--- src/rtl/dpram.sv ---
// dpram: true dual-port synchronous RAM, DEPTH x DATA_W, single clock.
//
// Ports:
//   clk        rising-edge clock
//   rst_n      asynchronous active-low reset; clears outputs and every word
//   en         global enable; 0 freezes memory and both read registers
//   wr0, wr1   per-port mode: 0 = write, 1 = read
//   add0, add1 per-port word address
//   data0_in, data1_in   per-port write data
//   data0_out, data1_out per-port registered read data (one-cycle latency)
//   collision  (only with DPRAM_COLLISION_EN) one-cycle pulse after an enabled
//              same-address access in which at least one port wrote
//
// Build option: define DPRAM_COLLISION_EN to add the collision output.
//
// Semantics on a shared address: reads return the pre-edge contents
// (read-before-write), and port 0 wins a write/write conflict.
module dpram #(
    parameter int unsigned DATA_W = 8,
    parameter int unsigned ADDR_W = 6,
    parameter int unsigned DEPTH  = 64
) (
    input  logic              clk,
    input  logic              rst_n,
    input  logic              en,
    input  logic              wr0,
    input  logic              wr1,
    input  logic [ADDR_W-1:0] add0,
    input  logic [ADDR_W-1:0] add1,
    input  logic [DATA_W-1:0] data0_in,
    input  logic [DATA_W-1:0] data1_in,
    output logic [DATA_W-1:0] data0_out,
`ifdef DPRAM_COLLISION_EN
    output logic [DATA_W-1:0] data1_out,
    output logic              collision
`else
    output logic [DATA_W-1:0] data1_out
`endif
);

    logic [DATA_W-1:0] r_mem [DEPTH];
    logic [DATA_W-1:0] r_data0;
    logic [DATA_W-1:0] r_data1;

    logic w_we0;
    logic w_we1;
    logic w_re0;
    logic w_re1;

    always_comb begin
        w_we0 = en && !wr0;
        w_we1 = en && !wr1;
        w_re0 = en && wr0;
        w_re1 = en && wr1;
    end

    // Port 1 is written first so a same-address port 0 write overrides it.
    always_ff @(posedge clk or negedge rst_n) begin
        if (!rst_n) begin
            for (int unsigned i = 0; i < DEPTH; i++) begin
                r_mem[i] <= '0;
            end
        end else begin
            if (w_we1) begin
                r_mem[add1] <= data1_in;
            end
            if (w_we0) begin
                r_mem[add0] <= data0_in;
            end
        end
    end

    // Non-blocking reads see the pre-edge array, giving read-before-write.
    always_ff @(posedge clk or negedge rst_n) begin
        if (!rst_n) begin
            r_data0 <= '0;
            r_data1 <= '0;
        end else begin
            if (w_re0) begin
                r_data0 <= r_mem[add0];
            end
            if (w_re1) begin
                r_data1 <= r_mem[add1];
            end
        end
    end

    assign data0_out = r_data0;
    assign data1_out = r_data1;

`ifdef DPRAM_COLLISION_EN
    logic r_collision;
    logic w_collision;

    always_comb begin
        w_collision = en && (add0 == add1) && (!wr0 || !wr1);
    end

    always_ff @(posedge clk or negedge rst_n) begin
        if (!rst_n) begin
            r_collision <= 1'b0;
        end else begin
            r_collision <= w_collision;
        end
    end

    assign collision = r_collision;
`endif

endmodule

--- config.mk ---
export PLATFORM = ihp-sg13g2
export DESIGN_NAME = dpram
export DESIGN_NICKNAME = d
export VERILOG_FILES = /design/src/rtl/dpram.sv
export SDC_FILE = /design/constraint.sdc
export NUM_CORES = 2
export LEC_CHECK = 0
export CORE_MARGIN = 20
export CORE_UTILIZATION = 55
export CTS_CLUSTER_SIZE = 4
export DETAILED_ROUTE_END_ITERATION = 10
export DONT_BUFFER_PORTS = 1
export PLACE_DENSITY = 0.76
export SLEW_MARGIN = 25
export SYNTH_ARGS = -nofsm -noshare
export SYNTH_HDL_FRONTEND = slang
export SYNTH_SLANG_ARGS = --single-unit
--- constraint.sdc ---
create_clock -name clk -period 1.35 [get_ports clk]
set_input_delay 0.135 -clock clk [delete_from_list [all_inputs] [get_ports clk]]
set_output_delay 0.135 -clock clk [all_outputs]
set_load 0.03 [all_outputs]
; Word level (Yosys, flattened, before mapping)
; Index checks and enable logic that the tools add are counted.
[totals]
regBits = 528
latch_bits = 0
mem_bits_rw = 0
mem_bits_ro = 0
out_inout_bits = 16
n_memories = 0
[op_classes]
addsub = 0
mul = 0
n_div = 0
magnitude_cmp = 4
n_eq_ne = 0
shift = 0
mux = 14
bitwise = 2
n_reduce_logical = 8
[ops]
columns = op, n
row1 = $bwmux W512, 2
row2 = $mux W512, 2
row3 = $bmux W8 S6, 2
row4 = $demux W8 S6, 2
row5 = $mux W8, 6
row6 = $ge A7 B7 Y1 const B, 2
row7 = $lt A7 B1 Y1 const B, 2
row8 = $not A6 Y7, 2
row9 = $logic_and A1 B1 Y1, 6
row10 = $logic_not A1 Y1, 2

; Logic depth before layout (Yosys ltp)
[depth]
ltp_word = 9
mapped_depth = 10
mapped_depth_nobuf = 6

; Worst setup path after synthesis
; OpenSTA, ideal clock, no wires.
[synth_timing]
kind = input to register
start = input en
end = register r_mem[496] (netlist bit)
t_arrival_ps = 1029
t_required_ps = 1228
path_slack_ps = 199
cell_stages = 10
n_path_buf = 4
cell_sequence = buf_8 > nor2b_2 > and2_1 > buf_4 > nand2_2 > buf_8 > nor2_2 > buf_8 > mux2_1 > mux2_1
[synth_via]
elab_chain_len = 4
[synth_lines]
columns = item, line
row1 = "start, declared", 25  ; input logic en,
row2 = $logic_and A1 B1 Y1, 52  ; w_we1 = en && !wr1;
row3 = $mux W512, 64  ; if (w_we1) begin
row4 = $bwmux W512, 68  ; r_mem[add0] <= data0_in;
row5 = $mux W512 *, 67  ; if (w_we0) begin
row6 = "end signal, assigned by index", 65  ; r_mem[add1] <= data1_in;
row7 = "end signal, assigned by index", 68
row8 = "end, declared", 41  ; logic [DATA_W-1:0] r_mem [DEPTH];
; Mark *: on every way between the ends. The rest lies on a longest branch, timed or not.
; A chain may end at the register's enable or synchronous reset.

; Worst setup path in the final report
[layout_timing]
start = input add0[4]
end = register r_mem[338] (netlist bit)
[layout_via]
elab_chain_len = 7
[layout_lines]
columns = item, line
row1 = "start, declared", 28  ; input logic [ADDR_W-1:0] add0,
row2 = $not A6 Y7 (implied by the code) *, 68
row3 = $ge A7 B7 Y1 (implied by the code) / $lt A7 B1 Y1 (equally long branches), 68
row4 = $logic_and A1 B1 Y1 (implied by the code), 68
row5 = $mux W8 (implied by the code), 68
row6 = $demux W8 S6 *, 68
row7 = $bwmux W512 *, 68
row8 = $mux W512 *, 67
; Marks and branches as above.

==> results by group <==
Drt
  – DR iter-0 viols: 4,199
  – Post-route ant nets: 0
  – Average wire per standard cell: 61.1 um
  – DRT Pass-1 Iters: 5
  – Vias per inst: 9.07
  – Total number of vias: 32.4k
  – Routed WL: 218,000 um
  – Drt drc: 0

Synth
  – Synthesized Nets: 3,168
  – Cells after synthesis: 3,135
  – Count of different cell masters after synthesis: 35
  – Area share of the largest cell type after synthesis: 0.386
  – Ys flop type: dfrbpq_1
  – Syn_area_per_cell: 21.4 um^2
  – Seq/Total Area, Yosys: 0.386
  – Register bit total from synthesis: 528
  – Largest area contributor in the netlist: dfrbpq_1
  – Synth Cell Area: 0.0670 mm^2
  – Top cells by area, synth: dfrbpq_1, mux2_1, mux4_1
  – Synth warnings: 1

Pwr
  – Comb pwr share: 0.118
  – Pwr per Cell Area: 772 mW/mm^2
  – Sw Share: 0.201
  – Leak: 3440 nW
  – Clock share of power: 0.450
  – Switching power: 0.0121 W
  – Internal power: 0.0482 W
  – Maximum VDD drop: 23.9 mV
  – Sequential share of power: 0.431

Critical path
  – Reg-to-reg slack, setup: 0 ps
  – CP startpoint kind: input port
  – CP max FO: 13
  – CP required: 1630 ps
  – RR Endpoint: data0_out[7]$_DFFE_PN0P_
  – Worst setup EP type: flop
  – CP arrival: 2040 ps
  – R2R depth: 6
  – Reg2reg start: r_mem[47]$_DFF_PN0_
  – Critical path class: input port to flop

Floorplan
  – DIE WIDTH: 389 um
  – Core Rows: 91
  – Die area: 0.151 mm^2
  – Die height: 389 um
  – Core area: 0.120 mm^2
  – Num ports: 49
  – Initial Utilization: 0.559
  – Tapcell Cnt: 0

STA
  – Final setup vio count: 195
  – Max-fanout violation count: 25
  – Final Cycle Share: 1.31
  – Fmax: 567 MHz
  – Final Hold Fails: 36
  – Worst Skew: 13.7 ps
  – RSZ-0062 raised after global routing: yes
  – Final min period: 1760 ps
  – Slew headroom: 0.664
  – Setup ws final: -415 ps
  – Slew Viols, Final: 0
  – Tightest Pin Transition: 843 ps
  – Worst hold slack: -27.8 ps

Cells and area
  – P&R area growth vs syn: 16.7%
  – Share of cells above drive strength 1: 0.193
  – Net count, final: 3,550
  – Post-route cell area: 0.0782 mm^2

Global routing
  – Vias in the first global route: 29.8k
  – Largest net degree at the start of global routing: 140
  – First-pass GRT wire length: 277,000 um
  – Grt ovf: 0
  – Antenna violations before repair: 8
  – Tot GR Track Use: 0.164

Placement
  – Hpwl dp: 131,000 um
  – Number of port buffers: 0
  – RD Place Congestion: 0.636
  – Post-DP Area: 0.0673 mm^2

Clock network
  – H-Tree Depth: 5
  – CTS tree: built
  – CTS max path bufs: 4
  – Clock Pin Slew Worst Setup and Hold Paths: 20 ps
  – CTS Root Cell: buf_16
  – Clk sinks: 528
  – TritonCTS buffer count: 181
  – Clock Latency Late Sink: 410 ps

Flow run
  – Max cap viols: 0

Hold path
  – Hold crit path type: input port to flop
  – Worst hold path depth: 2
  – Hold wc startpoint: data1_in[1]
  – Hold Path End: r_mem[249]$_DFF_PN0_

Run status
  – Violated checks: hold timing, fanout limit, setup timing
  – Status: finished, violations left
==> per-layer routing <==
layer | GRT usage | vias to the layer above | routed length (um) | share of wire
Metal1 | - | 13000 | - | -
Metal2 | 0.374 | 15700 | 86800 | 0.40
Metal3 | 0.259 | 3295 | 93700 | 0.43
Metal4 | 0.0271 | 392 | 32000 | 0.15
Metal5 | 0.00913 | - | 5900 | 0.027
==> how the worst max path moves through the flow <==
stage | from | to
2_1_floorplan | en | r_mem[496]$_DFF_PN0_
3_3_place_gp | add0[0] | data0_out[7]$_DFFE_PN0P_
3_5_place_dp | add0[0] | data0_out[7]$_DFFE_PN0P_
4_1_cts | add0[0] | data0_out[7]$_DFFE_PN0P_
5_1_grt | add0[4] | r_mem[338]$_DFF_PN0_
6_report | add0[4] | r_mem[338]$_DFF_PN0_
==> cells in the final DEF (no fill, tap or decap), types with 5 or more instances in the layout <==
| master | instances |
|---|---|
| inv_1 | 21 |
| nand2_2 | 16 |
| mux2_2 | 6 |
| dfrbpq_2 | 40 |
| dlygate4sd3_1 | 77 |
| nand2b_1 | 29 |
| buf_1 | 221 |
| nor3_1 | 13 |
| mux2_1 | 1182 |
| a21o_1 | 23 |
| and3_1 | 10 |
| antennanp | 53 |
| a21oi_1 | 53 |
| nand4_1 | 5 |
| buf_8 | 167 |
| a221oi_1 | 95 |
| buf_16 | 202 |
| mux4_1 | 94 |
| nor2_1 | 92 |
| buf_2 | 95 |
| nand3_1 | 48 |
| dfrbpq_1 | 488 |
| nor2b_1 | 16 |
| nor4_2 | 6 |
| buf_4 | 66 |
| or2_1 | 6 |
| nor2b_2 | 14 |
| nand3b_1 | 8 |
| and2_1 | 25 |
| nor2_2 | 58 |
| o21ai_1 | 89 |
| nand2_1 | 44 |
| a22oi_1 | 180 |
| and4_1 | 15 |
==> stage by stage <==
| step | setup slack [ps] | total power, W | cells | util | setup TNS (ps) |
|---|---|---|---|---|---|
| after detailed placement | -543 | 0.0319 | 3221 | 0.561 | -111680 |
| after global placement | -544 | 0.0316 | 3218 | 0.561 | -100340 |
| after floorplan | 199 | 0.0302 | 3135 | - | 0 |
| final | -415 | 0.0604 | 3572 | 0.653 | -20130 |
| after CTS | -0.600 | 0.0589 | 3428 | 0.634 | -0.600 |
| after global routing | -404 | 0.0612 | 3557 | 0.652 | -15290 |
==> cells by family after synthesis <==
logic type,share of synthesized area
AOI/OAI and AO/OA,0.0736
buffers and inverters,0.107
DFF,0.386
muxes,0.375
and+or+nand+nor,0.0584
==> cell usage after synthesis (19+ instances only) <==
cell type  number
mux2_1       1188
dfrbpq_1      528
a22oi_1       180
buf_8         139
buf_1         133
buf_4         120
a221oi_1       95
mux4_1         94
nor2_1         93
o21ai_1        89
nor2_2         57
a21oi_1        55
nand3_1        48
nand2_1        46
buf_2          37
nand2b_1       29
and2_1         25
a21o_1         23
inv_1          21
nor2b_1        19
==> power by group through the flow <==
stage          Clock (W)  Combinational [W]  Sequential [W]
2_1_floorplan          0            0.00501          0.0252
4_1_cts           0.0269            0.00619          0.0259
3_5_place_dp           0            0.00597          0.0259
5_1_grt           0.0277            0.00743          0.0261
3_3_place_gp           0            0.00579          0.0258
6_report          0.0272            0.00715          0.0260
==> worst max-delay path, cell delays in order <==
cell and delay (ps):
dlygate4sd3_1 440, nor2b_2 210, nand2b_1 270, nor2_1 150, buf_8 120, dlygate4sd3_1 490
mux2_1 220
==> timing repair <==
| action | 4_1_cts | 5_1_grt |
|---|---|---|
| gates resized for setup | 2 | 58 |
| hold buffers | 22 | 71 |
| setup buffers | 0 | 21 |
| hold endpoints to repair | 436 | 521 |
| pin swaps | 0 | 35 |
| setup endpoints to repair | 2 | 24 |
==> registers in the layout, indices dropped and copies added (netlist names) <==
register	count
data0_out	8
data1_out	8
r_mem	512
==> final cells by class <==
class                      instances  area, um^2
fill                            4939       41600
inverter                          25         147
antenna                           53         288
timing repair buffer             643        9390
multi-input combinational       2138       34100
clock buffer                     185        8390
sequential                       528       25900
(Power assumes the default switching activity.)
